==> src/rtl/risc_v_alu_issue.sv <==
// Decode-to-execute issue stage for risc_v_alu: decodes an RV32I word, picks operand B
// and holds the result in a one-entry ID/EX register with valid/ready, stall and flush.
module risc_v_alu_issue #(
  parameter bit ILLEGAL_TRAP = 1'b1
) (
  input  logic        clk,
  input  logic        reset_n,
  input  logic        id_valid,
  output logic        id_ready,
  input  logic [31:0] id_instr,
  input  logic [31:0] id_rs1_data,
  input  logic [31:0] id_rs2_data,
  input  logic        flush,
  input  logic        ex_ready,
  output logic        ex_valid,
  output logic [31:0] ex_a,
  output logic [31:0] ex_b,
  output logic [2:0]  ex_alu_control,
  output logic [4:0]  ex_rd,
  output logic        ex_reg_write,
  output logic        ex_mem_read,
  output logic        ex_mem_write,
  output logic        ex_branch,
  output logic        ex_branch_ne,
  output logic        ex_of_en,
  output logic [31:0] ex_store_data,
  output logic        ex_illegal
);

  localparam logic [6:0] OP_R      = 7'b0110011;
  localparam logic [6:0] OP_I      = 7'b0010011;
  localparam logic [6:0] OP_LOAD   = 7'b0000011;
  localparam logic [6:0] OP_STORE  = 7'b0100011;
  localparam logic [6:0] OP_BRANCH = 7'b1100011;

  localparam logic [2:0] ALU_ADD = 3'b000;
  localparam logic [2:0] ALU_SUB = 3'b001;
  localparam logic [2:0] ALU_AND = 3'b010;
  localparam logic [2:0] ALU_OR  = 3'b011;
  localparam logic [2:0] ALU_SLT = 3'b101;

  logic [6:0]  w_opcode;
  logic [2:0]  w_f3;
  logic [6:0]  w_f7;
  logic [31:0] w_imm_i;
  logic [31:0] w_imm_s;
  logic        w_legal;
  logic [2:0]  w_code;
  logic        w_use_imm;
  logic [31:0] w_imm;
  logic [31:0] w_b;
  logic [4:0]  w_rd;
  logic        w_rw;
  logic        w_mr;
  logic        w_mw;
  logic        w_br;
  logic        w_bne;
  logic        w_of;
  logic        w_load;
  logic        w_issue;

  logic        r_valid;
  logic [31:0] r_a;
  logic [31:0] r_b;
  logic [2:0]  r_code;
  logic [4:0]  r_rd;
  logic        r_rw;
  logic        r_mr;
  logic        r_mw;
  logic        r_br;
  logic        r_bne;
  logic        r_of;
  logic [31:0] r_sd;
  logic        r_ill;

  assign w_opcode = id_instr[6:0];
  assign w_f3     = id_instr[14:12];
  assign w_f7     = id_instr[31:25];
  assign w_imm_i  = {{20{id_instr[31]}}, id_instr[31:20]};
  assign w_imm_s  = {{20{id_instr[31]}}, id_instr[31:25], id_instr[11:7]};

  // Enables and rd are only raised inside legal arms, so illegal words decode to all-zero.
  always_comb begin
    w_legal   = 1'b0;
    w_code    = ALU_ADD;
    w_use_imm = 1'b0;
    w_imm     = w_imm_i;
    w_rd      = 5'd0;
    w_rw      = 1'b0;
    w_mr      = 1'b0;
    w_mw      = 1'b0;
    w_br      = 1'b0;
    w_bne     = 1'b0;
    w_of      = 1'b0;
    case (w_opcode)
      OP_R: begin
        case (w_f3)
          3'b000: begin
            if (w_f7 == 7'b0000000) begin
              w_legal = 1'b1;
              w_code  = ALU_ADD;
            end else if (w_f7 == 7'b0100000) begin
              w_legal = 1'b1;
              w_code  = ALU_SUB;
            end
            w_of = w_legal;
          end
          3'b111: begin w_legal = (w_f7 == 7'b0); w_code = ALU_AND; end
          3'b110: begin w_legal = (w_f7 == 7'b0); w_code = ALU_OR;  end
          3'b010: begin w_legal = (w_f7 == 7'b0); w_code = ALU_SLT; end
          default: w_legal = 1'b0;
        endcase
        if (!w_legal) w_code = ALU_ADD;
        w_rw = w_legal;
        w_rd = w_legal ? id_instr[11:7] : 5'd0;
      end
      OP_I: begin
        w_legal = 1'b1;
        case (w_f3)
          3'b000:  begin w_code = ALU_ADD; w_of = 1'b1; end
          3'b111:  w_code = ALU_AND;
          3'b110:  w_code = ALU_OR;
          3'b010:  w_code = ALU_SLT;
          default: w_legal = 1'b0;
        endcase
        if (w_legal) begin
          w_use_imm = 1'b1;
          w_rw      = 1'b1;
          w_rd      = id_instr[11:7];
        end
      end
      OP_LOAD: begin
        if (w_f3 == 3'b010) begin
          w_legal   = 1'b1;
          w_use_imm = 1'b1;
          w_mr      = 1'b1;
          w_rw      = 1'b1;
          w_rd      = id_instr[11:7];
        end
      end
      OP_STORE: begin
        if (w_f3 == 3'b010) begin
          w_legal   = 1'b1;
          w_use_imm = 1'b1;
          w_imm     = w_imm_s;
          w_mw      = 1'b1;
        end
      end
      OP_BRANCH: begin
        if (w_f3[2:1] == 2'b00) begin
          w_legal = 1'b1;
          w_code  = ALU_SUB;
          w_br    = 1'b1;
          w_bne   = w_f3[0];
        end
      end
      default: w_legal = 1'b0;
    endcase
  end

  assign w_b      = w_use_imm ? w_imm : id_rs2_data;
  assign id_ready = ~r_valid | ex_ready;
  assign w_load   = id_valid & id_ready & ~flush;
  // Dropped illegals still complete the handshake; they just never become valid.
  assign w_issue  = ILLEGAL_TRAP | w_legal;

  always_ff @(posedge clk or negedge reset_n) begin
    if (!reset_n) begin
      r_valid <= 1'b0;
      r_a     <= '0;
      r_b     <= '0;
      r_code  <= '0;
      r_rd    <= '0;
      r_rw    <= 1'b0;
      r_mr    <= 1'b0;
      r_mw    <= 1'b0;
      r_br    <= 1'b0;
      r_bne   <= 1'b0;
      r_of    <= 1'b0;
      r_sd    <= '0;
      r_ill   <= 1'b0;
    end else begin
      if (flush)        r_valid <= 1'b0;
      else if (w_load)  r_valid <= w_issue;
      else if (ex_ready) r_valid <= 1'b0;
      if (w_load) begin
        r_a    <= id_rs1_data;
        r_b    <= w_b;
        r_code <= w_code;
        r_rd   <= w_rd;
        r_rw   <= w_rw;
        r_mr   <= w_mr;
        r_mw   <= w_mw;
        r_br   <= w_br;
        r_bne  <= w_bne;
        r_of   <= w_of;
        r_sd   <= id_rs2_data;
        r_ill  <= ~w_legal;
      end
    end
  end

  assign ex_valid       = r_valid;
  assign ex_a           = r_a;
  assign ex_b           = r_b;
  assign ex_alu_control = r_code;
  assign ex_rd          = r_rd;
  assign ex_reg_write   = r_rw;
  assign ex_mem_read    = r_mr;
  assign ex_mem_write   = r_mw;
  assign ex_branch      = r_br;
  assign ex_branch_ne   = r_bne;
  assign ex_of_en       = r_of;
  assign ex_store_data  = r_sd;
  assign ex_illegal     = r_ill;

endmodule

==> config.mk <==
export PLATFORM = ihp-sg13g2
export DESIGN_NAME = risc_v_alu_issue
export DESIGN_NICKNAME = d
export VERILOG_FILES = /design/src/rtl/risc_v_alu_issue.sv
export SDC_FILE = /design/constraint.sdc
export NUM_CORES = 1
export LEC_CHECK = 0
export ABC_CLOCK_PERIOD_IN_PS = 1300
export BUFFER_PORTS_ARGS = -buffer_cell sg13g2_buf_2
export CAP_MARGIN = 20
export CORE_UTILIZATION = 50
export CTS_BUF_LIST = sg13g2_buf_8
export CTS_CLUSTER_SIZE = 4
export DETAILED_ROUTE_END_ITERATION = 8
export GPL_TIMING_DRIVEN = 0
export MAX_ROUTING_LAYER = Metal4
export PLACE_DENSITY_LB_ADDON = 0.2
export SLEW_MARGIN = 20
export SYNTH_ARGS = -nofsm -noshare
export SYNTH_HDL_FRONTEND = slang
export SYNTH_SLANG_ARGS = --single-unit
==> constraint.sdc <==
create_clock -name clk -period 1.3 [get_ports clk]
set_input_delay 0 -clock clk [delete_from_list [all_inputs] [get_ports clk]]
set_output_delay 0 -clock clk [all_outputs]
set_load 0.02 [all_outputs]
== After elaboration in Yosys (flattened, before gate mapping) ==
Cells that the tools add are included.
Word-level totals
  register bits: 112
  bits in latches: 0
  memory bits (writable): 0
  ROM bits: 0
  input port bits: 101
  output and inout bits: 113
  logic and storage cells: 72
  memories kept: 0
Operators by class
  $add $sub $neg: 0
  multipliers: 0
  div/mod/pow operators: 0
  magnitude comparators: 0
  eq/ne operators: 9
  shifts and indexed selects: 0
  multiplexer cells: 37
  bitwise operators: 6
  reductions and logical operators: 7
Operators with widths (number)
  2-to-1 mux 32 bit: 1
  2-to-1 mux 5 bit: 5
  equality test 7 x 6 -> 1 bit, second input constant: 3
  2-to-1 mux 1 bit: 21
  case mux 3 bit (3 select lines): 2
  case mux 5 bit (3 select lines): 1
  case mux 3 bit (4 select lines): 1
  equality test 7 x 2 -> 1 bit, second input constant: 1
  equality test 7 x 5 -> 1 bit, second input constant: 1
  equality test 7 bit, second input constant: 1
  logical NOT 7 bit: 1
  equality test 3 bit, second input constant: 2
  case mux 1 bit (2 select lines): 3
  case mux 1 bit (4 select lines): 1
  OR reduction 4 bit: 1
  equality test 3 x 2 -> 1 bit, second input constant: 1
  logical NOT 3 bit: 1
  2-to-1 mux 3 bit: 1
  inverter 1 bit: 3
  case mux 1 bit (3 select lines): 1
  nonzero test 3 bit: 1
  OR reduction 3 bit: 1
  AND 1 bit: 2
  logical NOT 2 bit: 1
  other kinds (2): 2

== Longest topological paths before layout ==
Gate-level depths: netlist (run 1).
  depth in word-level cells: 7
  depth in mapped cells: 9
  gate-level depth less buffers: 5

== Least setup slack after synthesis (run 1) ==
Ideal clock, no wire load.
  kind: reg2reg
  start point: reg r_valid (netlist: ex_valid)
  end point: reg r_br (netlist: ex_branch)
  library setup time: 0.119 ns
  arrival: 0.987 ns
  data required time: 1.181 ns
  setup slack: 0.194 ns
  cell stages (with the launch flop): 7
  path buffers: 3
  period minus slack after synthesis: 1.106 ns
  path through: dfrbpq_1 > nand2b_1 > and2_1 > buf_1 > buf_2 > buf_2 > mux2_1
Between the ends
  longest elaborated chain between the ends: 4
RTL lines
  from (decl): RTL line 62  | logic r_valid;
  from (signal assigned): RTL line 184  | else if (w_load) r_valid <= w_issue;
  inverter 1 bit: RTL line 162  | assign id_ready = ~r_valid | ex_ready;
  OR 1 bit: RTL line 162
  net id_ready: RTL line 9  | output logic id_ready,
  AND 1 bit (2 in series): RTL line 163  | assign w_load = id_valid & id_ready & ~flush;
  to (signal assigned): RTL line 194  | r_br <= w_br;
  to (decl): RTL line 70  | logic r_br;
The timed path passes the listed nets, and every way through them passes these cells.
A chain may end at the register's enable or synchronous reset.

== Final worst setup path (run 1) ==
  start point: reg r_valid (netlist: ex_valid)
  end point: reg r_a[9] (netlist: ex_a[9])
Between the ends
  longest elaborated chain between the ends: 4
RTL lines
  inverter 1 bit: RTL line 162
  OR 1 bit: RTL line 162
  AND 1 bit (2 in series): RTL line 163
  to (signal assigned): RTL line 187  | r_a <= id_rs1_data;
  to (decl): RTL line 63  | logic [31:0] r_a;
Every way passes these cells.

==> impl_metrics.json, run 1 <==
{
  "grt_overflow": 0,
  "die_height_um": 167,
  "synth.top_cell.area_share": 0.631,
  "hold_path_class": "input pin to flip-flop",
  "drc": 0,
  "grt_usage": 0.157,
  "routabilityCongestion": 0.722,
  "cp.arrival_ps": 1280,
  "drive_above_1_share": 0.354,
  "tap-cell-count": 0,
  "die_area_mm2": 0.0278,
  "wl_metal2_um": 12900,
  "finalSetupViolations": 0,
  "io_buffers": 207,
  "startpoint_type": "flip-flop",
  "num_antenna_cells": 0,
  "cts.clk_slew.worst_paths_ps": 30,
  "fp.dieW_um": 167,
  "clock_skew_ps": 2.84,
  "synth_nets": 491,
  "max_stage_delay_ps": 230,
  "syn_area_mm2": 0.00869,
  "avgViaCountPerCell": 5.93,
  "fmax_mhz": 852,
  "wire_per_inst_um": 32.4,
  "antenna_found_initial": 0,
  "cts_buffers": 17,
  "cts-root-buf": "buf_8",
  "grt_max_degree": 17,
  "max_slew_margin": 0.872,
  "r2r_start": "ex_valid",
  "clk_path_buf_depth": 2,
  "clock_latency_ps": 230,
  "maxCapViolCount": 0,
  "grt_pass1_wl_um": 35000,
  "syn2layout_area_growth_pct": 43.8,
  "crit_type": "flip-flop to flip-flop",
  "ys.flop_type": "dfrbpq_1",
  "numClockSinks": 112,
  "internal_power_mw": 6.88,
  "p_total_mw": 8.58,
  "slowest_stage": "buf_1",
  "fin_crit_ps": 1170,
  "yosys-top-cells-count": "dfrbpq_1, mux2_1, nand3_1",
  "rows": 34,
  "h-tree-depth": 4,
  "worst_slew_pin_slew_ps": 322,
  "initial_utilization": 0.514,
  "synth.distinct_cells": 28,
  "dp_slack_ps": -340,
  "switching_power_mw": 1.70,
  "ys_ff_latch": 112,
  "ys_seq_area_frac": 0.631,
  "antenna_left": 0,
  "switching_share": 0.198,
  "drv_fanout": 1,
  "ios": 214,
  "peakVddDrop_v": 0.00989,
  "placed_cells": 640,
  "required_ps": 1410,
  "finalWorstSetupSlack_ps": 126,
  "synthCells": 390,
  "routed_wl_um": 23500,
  "core-area_mm2": 0.0169,
  "nets": 829,
  "crit_start": "ex_valid",
  "vias": 4302,
  "wl_metal4_um": 754,
  "crit_chain": "nand2b_2 > and2_1 > buf_8 > buf_2 > buf_1 > mux2_1",
  "yosysTopAreaCell": "dfrbpq_1",
  "status": "complete, but fails checks",
  "nFillCells": 703,
  "firstDrtPassIters": 6,
  "synth.area.top_cells": "dfrbpq_1, mux2_1, nand3_1",
  "hold_violations": 0,
  "drv_slew": 0,
  "layout.cells.non_filler": 726,
  "first_global_vias": 4605,
  "clkPwrFrac": 0.204,
  "finalCritPeriodShare": 0.903,
  "p_leak_nw": 388,
  "synth_warnings": 1,
  "rsz0062_at_grt": "false",
  "place_hpwl_um": 17500,
  "power_frac_seq": 0.626,
  "drt_iter0_markers": 192,
  "cts_tree": "built",
  "path_max_fanout": 8,
  "min_from": "id_instr[21]",
  "syn_avg_cell_area_um2": 22.3,
  "synth.most_common_cell": "dfrbpq_1",
  "failed_checks": "max-fanout violations",
  "worstSetupEndpointType": "flip-flop",
  "cellPowerDensity_mw_per_mm2": 687,
  "wl_metal3_um": 9900,
  "highest_layer": "Metal4",
  "pwr-share-comb": 0.169
}
## power groups by stage
stage / Clock, mW / Sequential (mW) / Combinational [mW]
after floorplan: 0 / 5.66 / 0.358
after global placement: 0 / 5.40 / 1.26
after detailed placement: 0 / 5.41 / 1.31
after CTS: 1.79 / 5.36 / 1.45
after global routing: 1.89 / 5.40 / 1.56
final: 1.75 / 5.37 / 1.45
## final cells by class
| cell class | count | area, µm² | area share |
|---|---|---|---|
| Buffer | 26 | 288 | 0.0231 |
| Clock buffer | 17 | 401 | 0.0321 |
| Inverter | 10 | 56.2 | 0.00450 |
| Multi-Input combinational cell | 241 | 2870 | 0.230 |
| Sequential cell | 112 | 5490 | 0.439 |
| Timing Repair Buffer | 320 | 3390 | 0.271 |
## kinds of logic after synthesis
kind of cell    after synthesis  synth area share
compound gates               42            0.0488
mux                          72             0.150
buf+inv                      37            0.0388
flops                       112             0.631
simple gates                127             0.131
## sequential cells by signal (all words and copies together), names as in the netlist, 3 cells and up
name and flops:
ex_store_data 32, ex_b 32, ex_a 32, ex_rd 5
ex_alu_control 3
## worst max-delay path, delay by kind of cell (launching register included)
kind | cells | cell delay (ps)
muxes | 1 | 220
DFF | 1 | 190
and+or+nand+nor | 2 | 220
buffers and inverters | 3 | 430
## per-layer routing
metal | vias to the layer above | GRT usage
Metal1 | 2138 | -
Metal2 | 2085 | 0.299
Metal3 | 79 | 0.167
Metal4 | 0 | 0.00196
Metal5 | - | -
## worst paths after layout
path	end	slack [ps]	depth (start not counted)
setup / recovery	ex_a[9]	130	6
hold / removal	ex_b[1]	10	3
setup reg to reg	ex_a[9]	130	6
hold reg to reg	ex_rd[3]	290	2
max in group asynchronous	ex_b[29]	270	6
min in group asynchronous	ex_store_data[8]	270	3
## timing repair
action	4_1_cts	5_1_grt
hold buffers	68	2
hold endpoints to repair	88	2
endpoints found under the setup margin	53	71
pin swaps	0	1
resized for setup	13	9
setup buffers	0	0
## cell usage in the layout, fill, tap and decap left out, drive strengths merged
master	synthesis	routed
nor4	9	9
nor2b	1	1
dfrbpq	112	112
dlygate4sd3	0	70
and2	6	6
a21oi	9	9
nor3	2	2
nand2b	4	4
nand2	41	41
mux2	72	72
or4	1	1
a21o	9	9
a22oi	6	6
nand3b	1	1
or3	1	1
nand3	47	47
o21ai	18	18
nand4	6	6
inv	10	10
buf	27	293
or2	1	1
nor2	7	7
## metrics by stage
step	hold WS (ps)	cell area [µm²]	setup TNS, ps	util
floorplan	52.7	8690	0	-
global placement	118	10600	-30060	0.625
detailed placement	124	10900	-9010	0.644
CTS	6.27	12400	0	0.735
global route	0.610	12500	0	0.739
finish	11.2	12500	0	0.739
Note: power is estimated with default switching activity, not from simulation.
==> run 2: changes to the inputs <==
--- a/config.mk
+++ b/config.mk
@@ -5,7 +5,7 @@
 export SDC_FILE = /design/constraint.sdc
 export NUM_CORES = 1
 export LEC_CHECK = 0
-export ABC_CLOCK_PERIOD_IN_PS = 1300
+export ABC_CLOCK_PERIOD_IN_PS = 1200
 export BUFFER_PORTS_ARGS = -buffer_cell sg13g2_buf_2
 export CAP_MARGIN = 20
 export CORE_UTILIZATION = 50
==> constraint.sdc (replaced) <==
create_clock -name clk -period 1.2 [get_ports clk]
set_input_delay 0 -clock clk [delete_from_list [all_inputs] [get_ports clk]]
set_output_delay 0 -clock clk [all_outputs]
set_load 0.02 [all_outputs]
==> run 2 against run 1 <==
Against the previous run:
- the flow still finishes with violations (max-fanout violations)
- combinational power up 9%
- design area rose by 0.44%
- core utilization up 0.32 points
- total power increased by 8.4%
- global-route usage hardly changed
- critical path depth up 1
- die area stayed put
- fmax increased by 3.3%
- cell count grew 0.28%
- sequential cell count did not move
- clock-buffer cell count unchanged
- routed wire length about the same
- critical path type unchanged
- critical endpoint is now ex_a[1]
==> impl_metrics.json, run 2 (synthesis results as in run 1) <==
{
  "status": "complete, but fails checks",
  "failed_checks": "max-fanout violations",
  "drt_iter0_markers": 188,
  "die_height_um": 167,
  "cts-root-buf": "buf_8",
  "h-tree-depth": 4,
  "wl_metal2_um": 12900,
  "finalSetupViolations": 0,
  "antenna_left": 0,
  "cts.clk_slew.worst_paths_ps": 30,
  "maxCapViolCount": 0,
  "fmax_mhz": 880,
  "worst_slew_pin_slew_ps": 329,
  "reg2reg_depth": 7,
  "io_buffers": 207,
  "place_hpwl_um": 17500,
  "clock_latency_ps": 230,
  "startpoint_type": "flip-flop",
  "p_leak_nw": 385,
  "required_ps": 1310,
  "rows": 34,
  "first_global_vias": 4607,
  "placed_cells": 640,
  "whs_path_depth": 3,
  "drv_slew": 0,
  "r2r_start": "ex_valid",
  "nFillCells": 704,
  "finalWorstSetupSlack_ps": 63.4,
  "max_slew_margin": 0.869,
  "ff2ff_setup_slack_ps": 60,
  "grt_usage": 0.157,
  "hold_path_class": "input pin to flip-flop",
  "nets": 831,
  "layout.cells.non_filler": 728,
  "cts_tree": "built",
  "ios": 214,
  "wl_metal3_um": 9850,
  "initial_utilization": 0.514,
  "cellPowerDensity_mw_per_mm2": 741,
  "cts_buffers": 17,
  "tap-cell-count": 0,
  "min_from": "id_instr[21]",
  "wl_metal4_um": 821,
  "final_cell_mix": "buf_2, dfrbpq_1, mux2_1, dlygate4sd3_1, nand3_1",
  "syn2layout_area_growth_pct": 44.4,
  "firstDrtPassIters": 4,
  "worstSetupEndpointType": "flip-flop",
  "drive_above_1_share": 0.363,
  "cp.arrival_ps": 1240,
  "grt_max_degree": 17,
  "grt_pass1_wl_um": 35000,
  "hold_violations": 0,
  "fp.dieW_um": 167,
  "rsz0062_at_grt": "false",
  "holdPathEnd": "ex_b[1]",
  "wire_per_inst_um": 32.4,
  "die_area_mm2": 0.0278,
  "clk_path_buf_depth": 2,
  "drv_fanout": 1,
  "finalCritPeriodShare": 0.947,
  "core-area_mm2": 0.0169,
  "fin_crit_ps": 1140,
  "path_max_fanout": 8,
  "dp_slack_ps": -440,
  "antenna_found_initial": 0,
  "peakVddDrop_v": 0.0130,
  "highest_layer": "Metal4",
  "vias": 4254,
  "numClockSinks": 112,
  "routabilityCongestion": 0.722,
  "crit_type": "flip-flop to flip-flop",
  "num_antenna_cells": 0,
  "clock_skew_ps": 2.80,
  "final_common_cell": "buf_2",
  "avgViaCountPerCell": 5.84,
  "reg2reg_to": "ex_a[1]",
  "grt_overflow": 0,
  "routed_wl_um": 23600,
  "drc": 0
}
==> run 2: cell count changes in the layout (fill, tap and decap cells not counted) <==
cell / previous run / this run
buf_4: 11 / 16
buf_2: 219 / 220
buf_1: 44 / 40
and2_1: 6 / 5
and2_2: 0 / 1
==> run 2: through the flow <==
| step | instance area (µm²) | power (mW) | utilization | setup TNS (ps) | hold WS, ps |
|---|---|---|---|---|---|
| 2_1_floorplan | 8690 | 6.52 | - | 0 | 52.7 |
| 3_3_place_gp | 10600 | 7.21 | 0.625 | -41260 | 118 |
| 3_5_place_dp | 10900 | 7.27 | 0.644 | -16000 | 124 |
| 4_1_cts | 12400 | 9.32 | 0.736 | 0 | 6.27 |
| 5_1_grt | 12600 | 9.60 | 0.742 | 0 | 0.937 |
| 6_report | 12600 | 9.30 | 0.742 | 0 | 10.9 |
==> run 2: worst max-delay path, cell delays in order (launching register included) <==
cell and delay (ps):
dfrbpq_1 190, nand2b_2 60, and2_2 130, buf_2 120, buf_1 80, buf_2 90, buf_2 160, mux2_1 200
==> run 2: worst max-delay path by stage <==
stage	start	end	slack, ps	depth (start not counted)
finish	ex_valid	ex_a[1]	60	7
global route	ex_valid	ex_a[9]	7	7
CTS	id_instr[14]	ex_b[13]	10	13
detailed placement	id_instr[14]	ex_b[23]	-440	13
global placement	reset_n	ex_a[21]	-410	1
floorplan	ex_valid	ex_branch	90	6
==> run 2: layout make-up <==
type / count / area [µm²] / area share
buffer: 26 / 279 / 0.0223
inverter: 10 / 56.2 / 0.00448
multi-input combinational: 241 / 2880 / 0.229
timing repair buffer: 322 / 3450 / 0.275
sequential: 112 / 5490 / 0.437
clock buffer: 17 / 401 / 0.0320
==> run 2: what timing repair did <==
item / 4_1_cts / 5_1_grt
setup buffers: 1 / 1
endpoints found under the hold margin: 88 / 2
pin swaps: 0 / 4
setup endpoints to repair: 75 / 90
resized for setup: 21 / 14
hold buffers: 68 / 2
==> run 2: report_power, final <==
part / switching [mW] / total (mW) / internal (mW)
clock: 0.863 / 1.90 / 1.03
combinational: 0.801 / 1.58 / 0.782
sequential: 0.173 / 5.82 / 5.65
==> run 2: per-layer routing <==
metal,up-vias,global-route usage
Metal1,2142,-
Metal2,2027,0.300
Metal3,85,0.167
Metal4,0,0.00196
Metal5,-,-
==> run 3: changes to the inputs <==
--- a/config.mk
+++ b/config.mk
@@ -8,13 +8,16 @@
 export ABC_CLOCK_PERIOD_IN_PS = 1200
 export BUFFER_PORTS_ARGS = -buffer_cell sg13g2_buf_2
 export CAP_MARGIN = 20
-export CORE_UTILIZATION = 50
+export CELL_PAD_IN_SITES_DETAIL_PLACEMENT = 0
+export CELL_PAD_IN_SITES_GLOBAL_PLACEMENT = 2
+export CORE_UTILIZATION = 33
 export CTS_BUF_LIST = sg13g2_buf_8
 export CTS_CLUSTER_SIZE = 4
 export DETAILED_ROUTE_END_ITERATION = 8
 export GPL_TIMING_DRIVEN = 0
 export MAX_ROUTING_LAYER = Metal4
 export PLACE_DENSITY_LB_ADDON = 0.2
+export RECOVER_POWER = 50
 export SLEW_MARGIN = 20
 export SYNTH_ARGS = -nofsm -noshare
 export SYNTH_HDL_FRONTEND = slang
==> run 3 against run 2 <==
Against the previous run:
- the run still ends with max-fanout violations unresolved
- critical endpoint is now ex_a[25]
- largest power group unchanged
- global-route usage is 4.1 points lower
- clock-buffer cell count stayed put
- fmax is 1.8% higher
- highest routed layer unchanged
- sequential cell count stayed put
- clock power hardly changed
- critical path depth is 1 higher
- cell count is 1.2% higher
==> impl_metrics.json, run 3 (synthesis results as in run 1) <==
{
  "finalCoreUtilization": 0.489,
  "fmax_mhz": 896,
  "r2r_start": "ex_valid",
  "core-area_mm2": 0.0257,
  "grt_pass1_wl_um": 35800,
  "num_antenna_cells": 0,
  "ff2ff_setup_slack_ps": 80,
  "grt_max_degree": 17,
  "nets": 840,
  "p_total_mw": 9.21,
  "grt_overflow": 0,
  "critPathBufInv": 5,
  "cts_tree": "built",
  "finalSetupViolations": 0,
  "worstSetupEndpointType": "flip-flop",
  "numClockSinks": 112,
  "crit_type": "flip-flop to flip-flop",
  "cellPowerDensity_mw_per_mm2": 733,
  "fin_area_mm2": 0.0126,
  "status": "complete, but fails checks",
  "cts_buffers": 17,
  "drv_slew": 0,
  "tap-cell-count": 0,
  "rows": 42,
  "dp_slack_ps": -597,
  "worst-path-stages": 8,
  "io_buffers": 207,
  "syn2layout_area_growth_pct": 44.5,
  "max_slew_margin": 0.871,
  "drt_iter0_markers": 207,
  "final_common_cell": "buf_1",
  "reg2reg_depth": 8,
  "max_stage_delay_ps": 180,
  "p_leak_nw": 912,
  "required_ps": 1320,
  "cp_top_family": "buffers and inverters",
  "finalCritPeriodShare": 0.930,
  "clock_skew_ps": 2.79,
  "peakVddDrop_v": 0.0143,
  "cts-root-buf": "buf_8",
  "whs_path_depth": 3,
  "hold_path_class": "input pin to flip-flop",
  "die_area_mm2": 0.0389,
  "routed_wl_um": 24000,
  "routabilityCongestion": 0.690,
  "crit_chain": "nand2b_2 > and2_1 > buf_1 > buf_4 > buf_8 > buf_2 > buf_8 > mux2_1",
  "path_max_fanout": 8,
  "avgViaCountPerCell": 5.69,
  "place_hpwl_um": 19200,
  "antenna_found_initial": 0,
  "hold_violations": 0,
  "clock_latency_ps": 240,
  "slowest_stage": "dfrbpq_1",
  "clk_path_buf_depth": 2,
  "ios": 214,
  "rsz0062_at_grt": "false",
  "crit_top_cell": "buf_8",
  "cp.arrival_ps": 1230,
  "drc": 0,
  "vias": 4190,
  "grt_usage": 0.116,
  "firstDrtPassIters": 4,
  "drive_above_1_share": 0.209,
  "cts.clk_slew.worst_paths_ps": 30,
  "h-tree-depth": 4,
  "placed_area_mm2": 0.0109,
  "maxCapViolCount": 0,
  "failed_checks": "max-fanout violations",
  "min_from": "id_instr[5]",
  "holdPathEnd": "ex_of_en",
  "reg2reg_to": "ex_a[25]",
  "die_height_um": 197,
  "antenna_left": 0,
  "first_global_vias": 4804,
  "final_cell_mix": "buf_1, dfrbpq_1, buf_2, dlygate4sd3_1, mux2_1",
  "fin_crit_ps": 1120,
  "worst_slew_pin_slew_ps": 323,
  "initial_utilization": 0.338,
  "finalWorstSetupSlack_ps": 84.0,
  "fp.dieW_um": 197,
  "drv_fanout": 1,
  "wire_per_inst_um": 32.6,
  "startpoint_type": "flip-flop"
}
run 3: worst max-delay path by stage:
stage,start,endpoint
after floorplan,ex_valid,ex_branch
after global placement,reset_n,ex_b[16]
after detailed placement,id_instr[12],ex_b[13]
after CTS,ex_valid,ex_b[22]
after global routing,ex_valid,ex_b[24]
final,ex_valid,ex_a[25]
run 3: layout make-up:
type / instances / area, µm²
inverter: 10 / 56.2
clock buffer: 17 / 401
fill: 1505 / 13100
timing repair buffer: 330 / 3440
sequential: 112 / 5490
buffer: 27 / 301
multi-input combinational: 241 / 2870
run 3: what timing repair did:
action,in CTS,in global routing
pin swaps,2,1
endpoints found under the setup margin,81,75
hold buffers,78,0
hold endpoints to repair,99,0
gates resized for setup,31,13
setup buffers,3,0
run 3: power by group:
part	total [mW]	internal [mW]	switching (mW)
logic	1.49	0.698	0.789
clock network	1.91	1.03	0.878
registers	5.81	5.65	0.162
run 3: tightest hold or removal path, stage by stage:
cell and delay [ps]:
buf_2 80, a21oi_1 70, a21o_1 70
run 3: metal layers:
metal	wire length, µm	track usage
Metal2	13500	0.213
Metal5	0	-
Metal3	10400	0.131
Metal4	165	0
run 3: through the flow:
step / TNS (ps) / hold WS (ps) / std cells
final: 0 / 22.3 / 737
after floorplan: 0 / 52.7 / 390
after global routing: 0 / 9.29 / 737
after CTS: 0 / 6.20 / 737
after detailed placement: -21220 / 126 / 639
after global placement: -48460 / 120 / 597
